This design was run with a modified .lib file in place of the original IHP SG13G2 PDK's. Gate delays, capacitances and power were changed (see the excerpt below), so these are not the results of the original IHP SG13G2. The PDK's .lef, .gds and wire RC files are unchanged.

[config.mk]
export PLATFORM = ihp-sg13g2
export DESIGN_NAME = demux1to4_tdm
export DESIGN_NICKNAME = d
export VERILOG_FILES = /design/src/rtl/tdm_pkg.sv /design/src/rtl/tdm_slot_ctr.sv /design/src/rtl/demux1to4_tdm.sv
export SDC_FILE = /design/constraint.sdc
export NUM_CORES = 1
export LEC_CHECK = 0
export BUFFER_PORTS_ARGS = -buffer_cell sg13g2_buf_4
export CORE_AREA = 18 18 81 84
export DETAILED_ROUTE_END_ITERATION = 10
export DIE_AREA = 0 0 99 102
export GPL_TIMING_DRIVEN = 0
export HOLD_SLACK_MARGIN = 0.1
export LIB_FILES = /design/modified/sg13g2_stdcell_typ_1p20V_25C.lib
export PLACE_DENSITY = 0.46
export SYNTH_ARGS = -nofsm -noshare
export SYNTH_HDL_FRONTEND = slang
export SYNTH_SLANG_ARGS = --single-unit
[constraint.sdc]
create_clock -name clk -period 1.3 [get_ports clk]
set_input_delay 0.195 -clock clk [delete_from_list [all_inputs] [get_ports clk]]
set_output_delay 0.195 -clock clk [all_outputs]
set_load 0.03 [all_outputs]
[src/rtl/tdm_pkg.sv]
// rtl/tdm_pkg.sv - shared types and constants for the TDM link blocks
//
// Contents:
//   tdm_state_e : framer state, HUNT (searching for fsync) / LOCK (framed)
//   SLOTS_DATA  : data slots per frame
//   SLOT_W      : width of a slot index
//   frame_len() : slots per frame, one extra parity slot when TDM_PARITY_EN is defined
//   FRAME_N     : frame_len() evaluated for this build
package tdm_pkg;

    typedef enum logic {
        HUNT = 1'b0,
        LOCK = 1'b1
    } tdm_state_e;

    localparam int SLOTS_DATA = 4;
    localparam int SLOT_W     = 3;

    function automatic int frame_len();
`ifdef TDM_PARITY_EN
        return SLOTS_DATA + 1;
`else
        return SLOTS_DATA;
`endif
    endfunction

    localparam int FRAME_N = frame_len();

endpackage

[src/rtl/tdm_slot_ctr.sv]
// rtl/tdm_slot_ctr.sv - modulo-N slot counter with load-to-1 and clear
//
// Ports:
//   clk, rst_n : clock, asynchronous active-low reset
//   clear      : force slot to 0 (highest priority)
//   load1      : force slot to 1 (the slot-0 sample has just been taken)
//   inc        : advance slot, wrapping from N-1 to 0
//   slot       : current slot index
module tdm_slot_ctr
    import tdm_pkg::*;
#(
    parameter int N = 4
) (
    input  logic              clk,
    input  logic              rst_n,
    input  logic              clear,
    input  logic              load1,
    input  logic              inc,
    output logic [SLOT_W-1:0] slot
);

    localparam logic [SLOT_W-1:0] LAST = SLOT_W'(N - 1);

    always_ff @(posedge clk or negedge rst_n) begin
        if (!rst_n) begin
            slot <= '0;
        end else if (clear) begin
            slot <= '0;
        end else if (load1) begin
            slot <= SLOT_W'(1);
        end else if (inc) begin
            slot <= (slot == LAST) ? '0 : slot + SLOT_W'(1);
        end
    end

endmodule

[src/rtl/demux1to4_tdm.sv]
// rtl/demux1to4_tdm.sv - four-channel TDM demultiplexer with frame-sync tracking
//
// Optional feature macro: TDM_PARITY_EN (adds a fifth, even-parity slot and parity_err).
//
// Ports:
//   clk, rst_n     : clock, asynchronous active-low reset
//   din [W]        : serial sample for the current slot
//   fsync          : high when din carries slot 0
//   y0..y3 [W]     : channel outputs, updated together once per good frame
//   frame_valid    : one-cycle pulse when y0..y3 update
//   locked         : high while framed
//   slot [3]       : slot index expected for the next din sample
//   sync_err       : one-cycle pulse on fsync/slot disagreement
//   parity_err     : one-cycle pulse on a bad parity word (TDM_PARITY_EN only)
module demux1to4_tdm
    import tdm_pkg::*;
#(
    parameter int W = 1
) (
    input  logic              clk,
    input  logic              rst_n,
    input  logic [W-1:0]      din,
    input  logic              fsync,
    output logic [W-1:0]      y0,
    output logic [W-1:0]      y1,
    output logic [W-1:0]      y2,
    output logic [W-1:0]      y3,
    output logic              frame_valid,
    output logic              locked,
    output logic [SLOT_W-1:0] slot,
    output logic              sync_err
`ifdef TDM_PARITY_EN
    ,
    output logic              parity_err
`endif
);

    // Without parity the slot-3 sample goes straight to y3, so only slots
    // 0..2 need holding; with parity slot 3 must wait for the check.
    localparam int                SHADOW_N  = FRAME_N - 1;
    localparam logic [SLOT_W-1:0] LAST_SLOT = SLOT_W'(FRAME_N - 1);

    tdm_state_e            state;
    tdm_state_e            state_nxt;
    logic                  ctr_clr;
    logic                  ctr_load1;
    logic                  ctr_inc;
    logic [SHADOW_N-1:0]   shadow_we;
    logic                  y_load;
    logic                  sync_err_nxt;
    logic [W-1:0]          shadow [SHADOW_N];
    logic [W-1:0]          y3_src;

`ifdef TDM_PARITY_EN
    logic [W-1:0]          par_calc;
    logic                  parity_err_nxt;

    assign par_calc = shadow[0] ^ shadow[1] ^ shadow[2] ^ shadow[3];
    assign y3_src   = shadow[3];
`else
    assign y3_src   = din;
`endif

    tdm_slot_ctr #(
        .N (FRAME_N)
    ) u_slot_ctr (
        .clk   (clk),
        .rst_n (rst_n),
        .clear (ctr_clr),
        .load1 (ctr_load1),
        .inc   (ctr_inc),
        .slot  (slot)
    );

    always_ff @(posedge clk or negedge rst_n) begin
        if (!rst_n) begin
            state <= HUNT;
        end else begin
            state <= state_nxt;
        end
    end

    always_comb begin
        state_nxt    = state;
        ctr_clr      = 1'b0;
        ctr_load1    = 1'b0;
        ctr_inc      = 1'b0;
        shadow_we    = '0;
        y_load       = 1'b0;
        sync_err_nxt = 1'b0;
`ifdef TDM_PARITY_EN
        parity_err_nxt = 1'b0;
`endif
        case (state)
            HUNT: begin
                if (fsync) begin
                    state_nxt    = LOCK;
                    ctr_load1    = 1'b1;
                    shadow_we[0] = 1'b1;
                end
            end
            LOCK: begin
                if (fsync) begin
                    // fsync always restarts the frame; off slot 0 the partial
                    // frame is abandoned and its shadows get overwritten.
                    ctr_load1    = 1'b1;
                    shadow_we[0] = 1'b1;
                    sync_err_nxt = (slot != '0);
                end else if (slot == '0) begin
                    state_nxt    = HUNT;
                    ctr_clr      = 1'b1;
                    sync_err_nxt = 1'b1;
                end else if (slot == LAST_SLOT) begin
                    ctr_inc = 1'b1;
`ifdef TDM_PARITY_EN
                    if (din == par_calc) begin
                        y_load = 1'b1;
                    end else begin
                        parity_err_nxt = 1'b1;
                    end
`else
                    y_load = 1'b1;
`endif
                end else begin
                    ctr_inc = 1'b1;
                    for (int i = 1; i < SHADOW_N; i++) begin
                        if (slot == SLOT_W'(i)) begin
                            shadow_we[i] = 1'b1;
                        end
                    end
                end
            end
            default: begin
                state_nxt = HUNT;
                ctr_clr   = 1'b1;
            end
        endcase
    end

    always_ff @(posedge clk or negedge rst_n) begin
        if (!rst_n) begin
            for (int i = 0; i < SHADOW_N; i++) begin
                shadow[i] <= '0;
            end
            y0          <= '0;
            y1          <= '0;
            y2          <= '0;
            y3          <= '0;
            frame_valid <= 1'b0;
            sync_err    <= 1'b0;
`ifdef TDM_PARITY_EN
            parity_err  <= 1'b0;
`endif
        end else begin
            for (int i = 0; i < SHADOW_N; i++) begin
                if (shadow_we[i]) begin
                    shadow[i] <= din;
                end
            end
            if (y_load) begin
                y0 <= shadow[0];
                y1 <= shadow[1];
                y2 <= shadow[2];
                y3 <= y3_src;
            end
            frame_valid <= y_load;
            sync_err    <= sync_err_nxt;
`ifdef TDM_PARITY_EN
            parity_err  <= parity_err_nxt;
`endif
        end
    end

    assign locked = (state == LOCK);

endmodule

[ihp-sg13g2_excerpts/config.mk]
# Excerpt of ihp-sg13g2/config.mk
# The design's config.mk overrides what is set with ?=.
export DONT_USE_CELLS += \
sg13g2_lgcp_1 \
sg13g2_sighold \
sg13g2_slgcp_1 \
sg13g2_dfrbp_2
export IO_PLACER_V ?= Metal2
export IO_PLACER_H ?= Metal3
export MIN_ROUTING_LAYER    ?= Metal2
export MAX_ROUTING_LAYER    ?= Metal5
[ihp-sg13g2_excerpts/tech.lef]
# Excerpt of ihp-sg13g2/lef/sg13g2_tech.lef
LAYER Metal1
  TYPE ROUTING ;
  DIRECTION HORIZONTAL ;
  PITCH 0.42 ;
  WIDTH 0.16 ;
END Metal1
LAYER Metal2
  TYPE ROUTING ;
  DIRECTION VERTICAL ;
  PITCH 0.48 ;
  WIDTH 0.20 ;
END Metal2
LAYER Metal3
  TYPE ROUTING ;
  DIRECTION HORIZONTAL ;
  PITCH 0.42 ;
  WIDTH 0.20 ;
END Metal3
LAYER Metal4
  TYPE ROUTING ;
  DIRECTION VERTICAL ;
  PITCH 0.48 ;
  WIDTH 0.20 ;
END Metal4
LAYER Metal5
  TYPE ROUTING ;
  DIRECTION HORIZONTAL ;
  PITCH 0.42 ;
  WIDTH 0.20 ;
END Metal5
# Excerpt of ihp-sg13g2/lef/sg13g2_stdcell.lef
SITE CoreSite
  CLASS CORE ;
  SIZE 0.48 BY 3.78 ;
END CoreSite
[ihp-sg13g2_excerpts/setRC.tcl]
# Excerpt of ihp-sg13g2/setRC.tcl
# kohm/um and pF/um, for estimates until the routed wires are extracted.
set_layer_rc -layer Metal2 -resistance 2.53519E-03 -capacitance 1.69121E-04
set_layer_rc -layer Metal3 -resistance 1.54329E-03 -capacitance 1.82832E-04
set_layer_rc -layer Metal4 -resistance 6.31424E-04 -capacitance 1.66454E-04
set_layer_rc -layer Metal5 -resistance 6.84051E-04 -capacitance 8.57431E-05
set_wire_rc -signal -resistance 2.07259E-03 -capacitance 1.73072E-04
set_wire_rc -clock -resistance 2.48603E-03 -capacitance 1.44812E-04
[ihp-sg13g2_excerpts/modified/cells.lib]
/* Modified .lib (not the original IHP SG13G2 values) */
/* An excerpt, not the whole library; the values are the modified ones that the flow read. It holds,
   for a selection of cell families, the type with the most instances after synthesis (run 1). Some
   cells of the worst setup path after layout (run 1) are included. Delay tables are given for some
   arcs of that path, cut to the rows and columns near its slews and loads. Of an arc's conditions,
   only those that set its delay on the path are kept. The other tables are samples, cut to their
   first index points. Everything else is left out. */
/* /design/modified/sg13g2_stdcell_typ_1p20V_25C.lib (modified) */
library (sg13g2_stdcell_typ_1p20V_25C) {
  delay_model : table_lookup;
  capacitive_load_unit (1,pf);
  leakage_power_unit : "1pW";
  time_unit : "1ns";
  voltage_unit : "1V";
  nom_voltage : 1.2;
  power_lut_template (POWER_7x7ds1) {
    variable_1 : input_transition_time;
    variable_2 : total_output_net_capacitance;
  }
  lu_table_template (TIMING_DELAY_7x7ds1) {
    variable_1 : input_net_transition;
    variable_2 : total_output_net_capacitance;
  }
  power_lut_template (passive_POWER_7x1ds1) {
    variable_1 : input_transition_time;
  }
  cell (sg13g2_a21o_1) {
    area : 12.7008;
    cell_leakage_power : 131.386;
    pin (X) {
      direction : "output";
      function : "((A1*A2)+B1)";
      timing () {
        related_pin : "A1";
        timing_sense : positive_unate;
        timing_type : combinational;
        cell_rise (TIMING_DELAY_7x7ds1) {
          index_1 ("0.0186, 0.0966");
          index_2 ("0.001, 0.0234");
          values ( \
            "0.0613842, 0.11511", \
            "0.0886487, 0.142469" \
          );
        }
      }
    }
    pin (A1) {
      direction : "input";
      capacitance : 0.00225559;
    }
    pin (A2) {
      direction : "input";
      capacitance : 0.00233009;
    }
    pin (B1) {
      direction : "input";
      capacitance : 0.00218425;
    }
  }
  cell (sg13g2_and2_1) {
    area : 9.072;
    cell_leakage_power : 74.3094;
    pin (X) {
      direction : "output";
      function : "(A*B)";
      timing () {
        related_pin : "A";
        timing_sense : positive_unate;
        timing_type : combinational;
        cell_rise (TIMING_DELAY_7x7ds1) {
          index_1 ("0.0186, 0.0966, 0.174");
          index_2 ("0.001, 0.0234");
          values ( \
            "0.052375, 0.106715", \
            "0.0778049, 0.132914", \
            "0.0944927, 0.150254" \
          );
        }
      }
    }
    pin (A) {
      direction : "input";
      capacitance : 0.00205947;
    }
    pin (B) {
      direction : "input";
      capacitance : 0.00205426;
    }
  }
  cell (sg13g2_buf_16) {
    area : 45.36;
    cell_leakage_power : 1468.51;
    pin (X) {
      direction : "output";
      function : "A";
      timing () {
        related_pin : "A";
        timing_sense : positive_unate;
        timing_type : combinational;
        cell_rise (TIMING_DELAY_7x7ds1) {
          index_1 ("0.0186, 0.0966");
          index_2 ("0.001, 0.3744, 0.624");
          values ( \
            "0.0430966, 0.100055, 0.133982", \
            "0.0720797, 0.129958, 0.163813" \
          );
        }
      }
      internal_power () {
        related_pin : "A";
        rise_power (POWER_7x7ds1) {
          index_1 ("0.0186, 0.0966");
          index_2 ("0.001, 0.3744, 0.624");
          values ( \
            "0.0659228, 0.0733611, 0.0738569", \
            "0.0648861, 0.070049, 0.0717624" \
          );
        }
      }
    }
    pin (A) {
      direction : "input";
      capacitance : 0.0141514;
    }
  }
  cell (sg13g2_dfrbpq_1) {
    area : 48.9888;
    cell_leakage_power : 505.411;
    pin (Q) {
      direction : "output";
      function : "IQ";
      timing () {
        related_pin : "CLK";
        timing_sense : non_unate;
        timing_type : rising_edge;
        cell_fall (TIMING_DELAY_7x7ds1) {
          index_1 ("0.0186, 0.0966");
          index_2 ("0.001, 0.0234, 0.039");
          values ( \
            "0.152742, 0.207027, 0.241294", \
            "0.189975, 0.244384, 0.278787" \
          );
        }
      }
    }
    pin (CLK) {
      direction : "input";
      capacitance : 0.0026035;
      internal_power () {
        rise_power (passive_POWER_7x1ds1) {
          index_1 ("0.0186, 0.0966");
          values ( \
            "0.0148027, 0.0142851" \
          );
        }
      }
    }
    pin (D) {
      direction : "input";
      capacitance : 0.00133444;
    }
    pin (RESET_B) {
      direction : "input";
      capacitance : 0.00478146;
    }
    ff (IQ,IQN) {
      clear : "RESET_B'";
      clocked_on : "CLK";
      next_state : "D";
    }
  }
  cell (sg13g2_inv_1) {
    area : 5.4432;
    cell_leakage_power : 52.9227;
    pin (Y) {
      direction : "output";
      function : "!(A)";
      timing () {
        related_pin : "A";
        timing_sense : negative_unate;
        timing_type : combinational;
        cell_rise (TIMING_DELAY_7x7ds1) {
          index_1 ("0.0186, 0.0966, 0.174");
          index_2 ("0.001, 0.0234, 0.039");
          values ( \
            "0.0166574, 0.0687665, 0.103791", \
            "0.0322651, 0.103177, 0.139597", \
            "0.040062, 0.130434, 0.171102" \
          );
        }
      }
    }
    pin (A) {
      direction : "input";
      capacitance : 0.00266673;
    }
  }
  cell (sg13g2_mux2_1) {
    area : 18.144;
    cell_leakage_power : 165.047;
    pin (X) {
      direction : "output";
      function : "(!S*A0)+(S*A1)";
      timing () {
        related_pin : "S";
        timing_sense : negative_unate;
        timing_type : combinational;
        when : "(A0 * !A1)";
        cell_rise (TIMING_DELAY_7x7ds1) {
          index_1 ("0.174, 0.3294, 0.6408");
          index_2 ("0.001, 0.0234");
          values ( \
            "0.123788, 0.174392", \
            "0.145247, 0.195897", \
            "0.17492, 0.225744" \
          );
        }
      }
      internal_power () {
        related_pin : "S";
        rise_power (POWER_7x7ds1) {
          index_1 ("0.0186, 0.0966");
          index_2 ("0.001, 0.0234");
          values ( \
            "0.0106198, 0.0110651", \
            "0.010513, 0.0109357" \
          );
        }
      }
    }
    pin (A0) {
      direction : "input";
      capacitance : 0.00264152;
    }
    pin (A1) {
      direction : "input";
      capacitance : 0.00274038;
    }
    pin (S) {
      direction : "input";
      capacitance : 0.00479779;
    }
  }
  cell (sg13g2_nand4_1) {
    area : 10.8864;
    cell_leakage_power : 79.6675;
    pin (Y) {
      direction : "output";
      function : "!(A*B*C*D)";
      timing () {
        related_pin : "D";
        timing_sense : negative_unate;
        timing_type : combinational;
        cell_fall (TIMING_DELAY_7x7ds1) {
          index_1 ("0.0186, 0.0966");
          index_2 ("0.0234, 0.039");
          values ( \
            "0.250454, 0.368101", \
            "0.278386, 0.396379" \
          );
        }
      }
    }
    pin (A) {
      direction : "input";
      capacitance : 0.00275619;
    }
    pin (B) {
      direction : "input";
      capacitance : 0.00288993;
    }
    pin (C) {
      direction : "input";
      capacitance : 0.00290791;
    }
    pin (D) {
      direction : "input";
      capacitance : 0.00287937;
    }
  }
  cell (sg13g2_nor2_1) {
    area : 7.2576;
    cell_leakage_power : 72.9727;
    pin (Y) {
      direction : "output";
      function : "!(A+B)";
    }
    pin (A) {
      direction : "input";
      capacitance : 0.00310149;
    }
    pin (B) {
      direction : "input";
      capacitance : 0.00297744;
    }
  }
  cell (sg13g2_nor2_2) {
    area : 10.8864;
    pin (Y) {
      direction : "output";
      function : "!(A+B)";
      timing () {
        related_pin : "B";
        timing_sense : negative_unate;
        timing_type : combinational;
        cell_rise (TIMING_DELAY_7x7ds1) {
          index_1 ("0.0186, 0.0966, 0.174");
          index_2 ("0.001, 0.0234");
          values ( \
            "0.0372731, 0.119181", \
            "0.0619019, 0.15989", \
            "0.0745752, 0.193936" \
          );
        }
      }
    }
    pin (A) {
      direction : "input";
      capacitance : 0.00591939;
    }
    pin (B) {
      direction : "input";
      capacitance : 0.00571641;
    }
  }
  cell (sg13g2_o21ai_1) {
    area : 9.072;
    cell_leakage_power : 100.046;
    pin (Y) {
      direction : "output";
      function : "!((A1+A2)*B1)";
      timing () {
        related_pin : "A1";
        timing_sense : negative_unate;
        timing_type : combinational;
        cell_rise (TIMING_DELAY_7x7ds1) {
          index_1 ("0.0186, 0.0966, 0.174");
          index_2 ("0.001, 0.0234, 0.039");
          values ( \
            "0.0541416, 0.181138, 0.268097", \
            "0.0772321, 0.207386, 0.294574", \
            "0.092246, 0.22985, 0.317357" \
          );
        }
      }
    }
    pin (A1) {
      direction : "input";
      capacitance : 0.00276467;
    }
    pin (A2) {
      direction : "input";
      capacitance : 0.00273929;
    }
    pin (B1) {
      direction : "input";
      capacitance : 0.0026319;
    }
  }
  cell (sg13g2_or3_1) {
    area : 12.7008;
    cell_leakage_power : 67.0577;
    pin (X) {
      direction : "output";
      function : "(A+B+C)";
      timing () {
        related_pin : "A";
        timing_sense : positive_unate;
        timing_type : combinational;
        cell_rise (TIMING_DELAY_7x7ds1) {
          index_1 ("0.0186, 0.0966");
          index_2 ("0.001, 0.0234");
          values ( \
            "0.0426072, 0.08725", \
            "0.0695917, 0.114495" \
          );
        }
      }
    }
    pin (A) {
      direction : "input";
      capacitance : 0.00256829;
    }
    pin (B) {
      direction : "input";
      capacitance : 0.00250235;
    }
    pin (C) {
      direction : "input";
      capacitance : 0.00237905;
    }
  }
  cell (sg13g2_xnor2_1) {
    area : 14.5152;
    cell_leakage_power : 114.913;
    pin (Y) {
      direction : "output";
      function : "!(A^B)";
      timing () {
        related_pin : "A";
        timing_sense : non_unate;
        timing_type : combinational;
        cell_rise (TIMING_DELAY_7x7ds1) {
          index_1 ("0.0186, 0.0966, 0.174");
          index_2 ("0.001, 0.0234, 0.039");
          values ( \
            "0.0576599, 0.1976, 0.292928", \
            "0.0868541, 0.231698, 0.327412", \
            "0.10499, 0.261149, 0.35769" \
          );
        }
      }
    }
    pin (A) {
      direction : "input";
      capacitance : 0.00444121;
    }
    pin (B) {
      direction : "input";
      capacitance : 0.00401976;
    }
  }
}
Results with the modified .lib:
# Cells and area after synthesis (run 1), for the excerpt's cell types
# synth_cells_by_type
cell,count,area_um2
dfrbpq_1,13,636.9
mux2_1,6,108.9
inv_1,4,21.8
nand4_1,3,32.7
o21ai_1,2,18.1
nor2_1,2,14.5
buf_16,1,45.4
xnor2_1,1,14.5
a21o_1,1,12.7
or3_1,1,12.7
nor2_2,1,10.9
and2_1,1,9.1
types not in the excerpt (7),7,83.5
total,43,1021.5

# Slew, load and delay along the final worst setup path (run 1)
# With extracted wires. A load is pins plus wire; the timer also models wire resistance, so a delay can differ from the table's value at that load.
# layout_path_start
path_kind,flip-flop to flip-flop
launch_clock_arrival_ns,0.1258
# layout_arcs
cell,arc,edge_in_out,wire_delay_in_ns,input_transition_ns,load_pF,arc_delay_ns
dfrbpq_1,CLK->Q,rise->fall,0.0000,0.0547,0.0214,0.2193
nor2_2,B->Y,fall->rise,0.0001,0.0726,0.0112,0.0964
nand4_1,D->Y,rise->fall,0.0001,0.0832,0.0296,0.3198
mux2_1,S->X,fall->rise,0.0004,0.3313,0.0021,0.1479
# layout_capture
arrival_time_ns,0.9100
t_required_ns,1.3163
path_slack_ns,0.4063

Results with the modified .lib:
==> results of run 1 <==
power breakdown:
part	internal [uW]	switching [uW]	total, uW
clock	45.0	76.1	121
sequential	932	39.6	972
combinational	165	147	312
total	1140	263	1410
cell usage after synthesis (2+ instances only):
| library cell | n | area (um2) |
|---|---|---|
| nor2_1 | 2 | 14.5 |
| dfrbpq_1 | 13 | 637 |
| nand4_1 | 3 | 32.7 |
| o21ai_1 | 2 | 18.1 |
| mux2_1 | 6 | 109 |
| inv_1 | 4 | 21.8 |
stage by stage:
step                hold WS (ns)  worst slack (ns)  cell area, um2  power [uW]  utilization (%)
CTS                        0.169             0.386            1250        1420             31.2
finish                     0.173             0.406            1250        1410             31.2
global placement           0.274             0.355            1200        1300             29.8
detailed placement         0.276             0.375            1220        1310             30.4
floorplan                  0.266             0.437            1020        1170                -
global route               0.169             0.301            1250        1460             31.2
layout by cell type (no fill, tap or decap), drive strengths merged:
cell type  count
buf           20
nand3          1
and2           1
inv            5
nand2          1
nor2           3
mux2           7
or3            1
xnor2          1
nor2b          1
a21o           1
xor2           1
o21ai          2
a21oi          1
nand4          3
dfrbpq        13
state kept, by name, indices dropped and copies added (netlist names):
name	flops
y2	1
shadow	3
locked	1
y0	1
u_slot_ctr.slot	3
y1	1
frame_valid	1
y3	1
sync_err	1
worst max-delay path, cell delays in order, from the launching register on:
cell and delay [ns]:
dfrbpq_1 0.22, nor2_2 0.10, nand4_1 0.32, mux2_1 0.15
final timing paths:
path                                                 from                              to  slack (ns)  depth (start not counted)
min reg2reg                         shadow[1]$_DFFE_PN0P_           shadow[1]$_DFFE_PN0P_        0.29                          1
min                                                 fsync  u_slot_ctr.slot[1]$_DFFE_PN0P_        0.17                          2
max reg2reg                u_slot_ctr.slot[2]$_DFFE_PN0P_                  y3$_DFFE_PN0P_        0.41                          3
max in group asynchronous                           rst_n           shadow[1]$_DFFE_PN0P_        0.87                          2
max                        u_slot_ctr.slot[2]$_DFFE_PN0P_                  y3$_DFFE_PN0P_        0.41                          3
min in group asynchronous                           rst_n           shadow[2]$_DFFE_PN0P_        0.35                          2
cell type report:
| type | count | area [um2] |
|---|---|---|
| plain buffers | 2 | 59.9 |
| clock buffers | 3 | 27.2 |
| clock inverters | 1 | 5.44 |
| fillers | 252 | 2760 |
| inverters | 4 | 21.8 |
| multi-input cells | 24 | 303 |
| flip-flops and latches | 13 | 637 |
| repair buffers | 15 | 196 |
cell families (layout without fill, tap and decap cells):
kind of cell              after synthesis  in the layout  share of synthesized area (%)
xor gates and xnor gates                2              2                           2.84
AOI/OAI and AO/OA                       4              4                           3.91
and+or+nand+nor                        11             11                           10.3
DFF                                    13             13                           62.3
buffers and inverters                   6             25                           7.99
muxes                                   7              7                           12.6
layer usage:
layer | vias to the layer above | track usage (%) | routed length [um]
Metal1 | 195 | - | -
Metal2 | 137 | 5.17 | 738
Metal3 | 0 | 4.50 | 766
Metal4 | 0 | 0 | 0
Metal5 | - | 0 | 0
==> impl_metrics.env, run 1 <==
export IMPL_rsz0062_at_grt="false"
export IMPL_dp_cells=58
export IMPL_tightestPinTransition_ns=0.331
export IMPL_initial_core_util_pct=25.5
export IMPL_power_leakage_uw=0.182
export IMPL_clk_latency_ns=0.13
export IMPL_avgRoutedWirePerCell_um=24.3
export IMPL_first_pass_iters=2
export IMPL_final_cells=62
export IMPL_period_needed_ns=0.894
export IMPL_port_buffers=12
export IMPL_fin_crit_sh_pct=68.7
export IMPL_crit_arrival_ns=0.91
export IMPL_hold_violations=0
export IMPL_drive_gt1_share_pct=30.6
export IMPL_min_path_type="input pin to flop"
export IMPL_avgSynthCellArea_um2=23.8
export IMPL_final_setup_tns_ns=0
export IMPL_cts_setup_buffers=0
export IMPL_globalRouteTotalUtil_pct=2.41
export IMPL_gp_congestion=0.470
export IMPL_routed_via_density=5.35
export IMPL_synth_area_um2=1020
export IMPL_cts_resized=0
export IMPL_syn_nets=47
export IMPL_die_x_um=99
export IMPL_end_kind="flop"
export IMPL_routed_wl_um=1500
export IMPL_clk_pin_slew_ns=0.05
export IMPL_ir_drop_v=0.00362
export IMPL_dp_hpwl_um=1200
export IMPL_io_pins=14
export IMPL_cts_num_sinks=13
export IMPL_rows=17
export IMPL_status="completed"
export IMPL_n_antenna_cell=0
export IMPL_initialDrtViolationCount=33
export IMPL_synth_flop_cell="dfrbpq_1"
export IMPL_cts_root_buf="buf_2"
export IMPL_postSynthCellCount=43
export IMPL_critical_path_required_ns=1.32
export IMPL_crit_type="flop to flop"
export IMPL_cts_tree="built"
export IMPL_grt_max_degree=9
export IMPL_vias=332
export IMPL_slew_headroom_pct=86.8
export IMPL_synth_cell_types=19
export IMPL_die_h_um=102
export IMPL_ys_ff_latch=13
export IMPL_overflow=0
export IMPL_first_global_vias=374
export IMPL_tapcell_inserted=0
export IMPL_yosys_warnings=1
export IMPL_antenna_found_initial=0
export IMPL_cts_hold_buf=0
export IMPL_clock_fmax_ghz=1.12
export IMPL_cts_buffers=3
export IMPL_synth_seq_area_share_pct=62.3
export IMPL_grt_pass1_wl_um=2470
export IMPL_slew_viol_final=0
export IMPL_drv_fanout=0
export IMPL_worst_setup_path_start_kind="flop"
export IMPL_finClkSkew_ns=0.00194
export IMPL_nets=67
export IMPL_drv_cap=0
export IMPL_cts_htree_levels=1
export IMPL_area_growth_pct=22.4
export IMPL_powerDensity_nw_per_um2=1120
export IMPL_drcViolationCount=0
export IMPL_fp_coreArea_um2=4010
export IMPL_antenna_left=0
export IMPL_cts_buffer_depth=2
export IMPL_setup_viol=0
export IMPL_path_max_fanout=5
export IMPL_die_area_um2=10100
Note: power is estimated with default switching activity, not from simulation.
==> run 2, diff against run 1 <==
Settings changed: ABC_AREA set to 1, PLACE_DENSITY 0.46 to 0.5.
Clock period 1.3 ns to 0.8 ns, I/O delays scaled along.
Results with the modified .lib:
==> run 2 against run 1 <==
  * Final area grew 9.3%
  * Total power increased by 86%
  * Hold slack worse by 0.044 ns
  * Critical endpoint unchanged
  * Register-to-register slack worse by 0.34 ns
  * Via count up 42%
  * Count of clock-buffer cells in the layout unchanged
  * Synthesized cell count is 53% higher
  * Wire length up 17%
  * Area after synthesis rose by 7.6%
==> impl_metrics.env, run 2 <==
export IMPL_status="completed"
export IMPL_setup_viol=0
export IMPL_multi_input_area_um2=365
export IMPL_yosys_warnings=1
export IMPL_period_needed_ns=0.729
export IMPL_die_area_um2=10100
export IMPL_globalRouteTotalUtil_pct=2.67
export IMPL_rows=17
export IMPL_cts_root_buf="buf_2"
export IMPL_ys_ff_latch=13
export IMPL_cts_buffers=3
export IMPL_drcViolationCount=0
export IMPL_synth_seq_area_share_pct=57.9
export IMPL_fillers=265
export IMPL_grt_pass1_wl_um=2880
export IMPL_avgSynthCellArea_um2=16.7
export IMPL_synth_top_area_share_pct=57.9
export IMPL_synth_flop_cell="dfrbpq_1"
export IMPL_routed_via_density=5.31
export IMPL_slowest_stage="dfrbpq_1"
export IMPL_power_leakage_uw=0.171
export IMPL_initial_core_util_pct=27.4
export IMPL_drv_cap=0
export IMPL_cts_num_sinks=13
export IMPL_synthTopCellsByArea="dfrbpq_1 58%, nand2_1 11%, o21ai_1 8.3%"
export IMPL_drv_fanout=0
export IMPL_clock_fmax_ghz=1.37
export IMPL_utilization_pct=34.1
export IMPL_powerDensity_nw_per_um2=1910
export IMPL_reg2reg_slack_ns=0.07
export IMPL_whs_endpoint="shadow[2]$_DFFE_PN0P_"
export IMPL_reg2reg_depth=6
export IMPL_cts_htree_levels=1
export IMPL_tapcell_inserted=0
export IMPL_hold_depth=3
export IMPL_yosys_area_top_type="dfrbpq_1"
export IMPL_antenna_left=0
export IMPL_synth_area_um2=1100
export IMPL_dp_hpwl_um=1400
export IMPL_postSynthCellCount=66
export IMPL_rr_endpoint="y3$_DFFE_PN0P_"
export IMPL_slew_headroom_pct=93.3
export IMPL_vias=473
export IMPL_end_kind="flop"
export IMPL_synth_cell_types=14
export IMPL_synthXorXnorAreaFrac_pct=0
export IMPL_ir_drop_v=0.00520
export IMPL_synth_most_common_cell="nand2_1"
export IMPL_path_max_fanout=8
export IMPL_min_path_type="input pin to flop"
export IMPL_finClkSkew_ns=0.00262
export IMPL_die_x_um=99
export IMPL_cts_buffer_depth=2
export IMPL_design_area_um2=1370
export IMPL_gp_congestion=0.466
export IMPL_die_h_um=102
export IMPL_clk_pin_slew_ns=0.05
export IMPL_synthMuxAreaShare_pct=0
export IMPL_io_pins=14
export IMPL_layout_common_cells="16 x nand2_1, 14 x buf_4, 13 x dfrbpq_1, 11 x inv_1, 10 x o21ai_1"
export IMPL_synth_comb_area_leader="simple AND/OR/NAND/NOR gates"
export IMPL_ff_latch_area_um2=637
export IMPL_synth_compound_area_share_pct=10.7
export IMPL_first_global_vias=501
export IMPL_yosys_top_cells_count="16 x nand2_1, 13 x dfrbpq_1, 10 x inv_1, 10 x o21ai_1, 4 x or3_2"
export IMPL_placedInstanceArea_um2=1320
export IMPL_critical_path_required_ns=0.82
export IMPL_whs_ns=0.130
export IMPL_crit_arrival_ns=0.75
export IMPL_overflow=0
export IMPL_slew_viol_final=0
export IMPL_avgRoutedWirePerCell_um=19.7
export IMPL_routed_wl_um=1760
export IMPL_final_common_cell="nand2_1"
export IMPL_port_buffers=13
export IMPL_n_antenna_cell=0
export IMPL_syn_nets=70
export IMPL_initialDrtViolationCount=11
export IMPL_fp_coreArea_um2=4010
export IMPL_cts_tree="built"
export IMPL_clk_latency_ns=0.13
export IMPL_fin_crit_sh_pct=91.1
export IMPL_area_growth_pct=24.3
export IMPL_drive_gt1_share_pct=29.2
export IMPL_antenna_found_initial=0
export IMPL_hold_violations=0
export IMPL_synthSimpleGateAreaFrac_pct=22.4
export IMPL_min_from="din"
export IMPL_crit_chain="inv_4, nand3_1, buf_4, buf_2, o21ai_1, nand2_1"
export IMPL_first_pass_iters=4
export IMPL_worst_setup_path_start_kind="flop"
export IMPL_r2r_start="u_slot_ctr.slot[2]$_DFFE_PN0P_"
export IMPL_reg_top3="shadow x3, u_slot_ctr.slot x3"
export IMPL_crit_type="flop to flop"
export IMPL_tightestPinTransition_ns=0.168
export IMPL_crit_path_max_incr_delay_ns=0.21
export IMPL_nets=94
export IMPL_grt_max_degree=9
## run 2: worst max path at each step
stage	startpoint	cells after the start	slack, ns	endpoint
2_1_floorplan	locked$_DFF_PN0_	4	0.07	y0$_DFFE_PN0P_
3_5_place_dp	u_slot_ctr.slot[2]$_DFFE_PN0P_	6	-0.04	shadow[0]$_DFFE_PN0P_
6_report	u_slot_ctr.slot[2]$_DFFE_PN0P_	6	0.07	y3$_DFFE_PN0P_
5_1_grt	u_slot_ctr.slot[2]$_DFFE_PN0P_	6	-0.007	shadow[1]$_DFFE_PN0P_
4_1_cts	u_slot_ctr.slot[2]$_DFFE_PN0P_	6	0.04	y3$_DFFE_PN0P_
3_3_place_gp	u_slot_ctr.slot[2]$_DFFE_PN0P_	5	0.07	y3$_DFFE_PN0P_
## run 2: critical path: cells and delay by family (launching register included)
kind | cells | cell delay, ns
AO/OA/AOI/OAI | 1 | 0.08
buffers and inverters | 3 | 0.19
flip-flops | 1 | 0.21
AND/OR/NAND/NOR | 2 | 0.14
## run 2: stage by stage
step / instances / TNS, ns / power [uW] / setup WS, ns
after floorplan: 66 / 0 / 2120 / 0.0710
after global placement: 79 / 0 / 2410 / 0.0661
after detailed placement: 83 / -0.166 / 2430 / -0.0410
after CTS: 88 / 0 / 2630 / 0.0357
after global routing: 89 / -0.00971 / 2740 / -0.00654
final: 89 / 0 / 2610 / 0.0710
## run 2: kinds of logic (layout without fill, tap and decap cells)
group                  count (synthesis)  count (layout)
AOI/OAI and AO/OA                     13              13
DFF                                   13              13
buffers and inverters                 13              36
and+or+nand+nor                       27              27
## run 2: power breakdown
group | switching, uW | total, uW | internal [uW]
sequential | 91.9 | 1690 | 1600
combinational | 414 | 718 | 304
clock | 125 | 198 | 73.2
## run 2: area by class of cell
type	count	share of cell area, %
Clock buffer	3	1.99
Multi-Input combinational cell	40	26.7
Timing Repair Buffer	19	17.1
Sequential cell	13	46.6
Inverter	12	6.11
Clock inverter	1	0.398
Buffer	1	1.06
## run 2: layer usage
layer   GRT usage [%]  wire [um]  vias to the layer above
Metal1              -          -                      267
Metal2           5.88        887                      204
Metal3           4.87        863                        2
Metal4              0          5                        0
Metal5              0          0                        -
## run 2: what timing repair did
action                                  4_1_cts  5_1_grt
pin swaps                                     1        0
setup buffers                                 1        1
endpoints found under the setup margin        6        6
gates resized for setup                       0        1
hold buffers                                  0        0
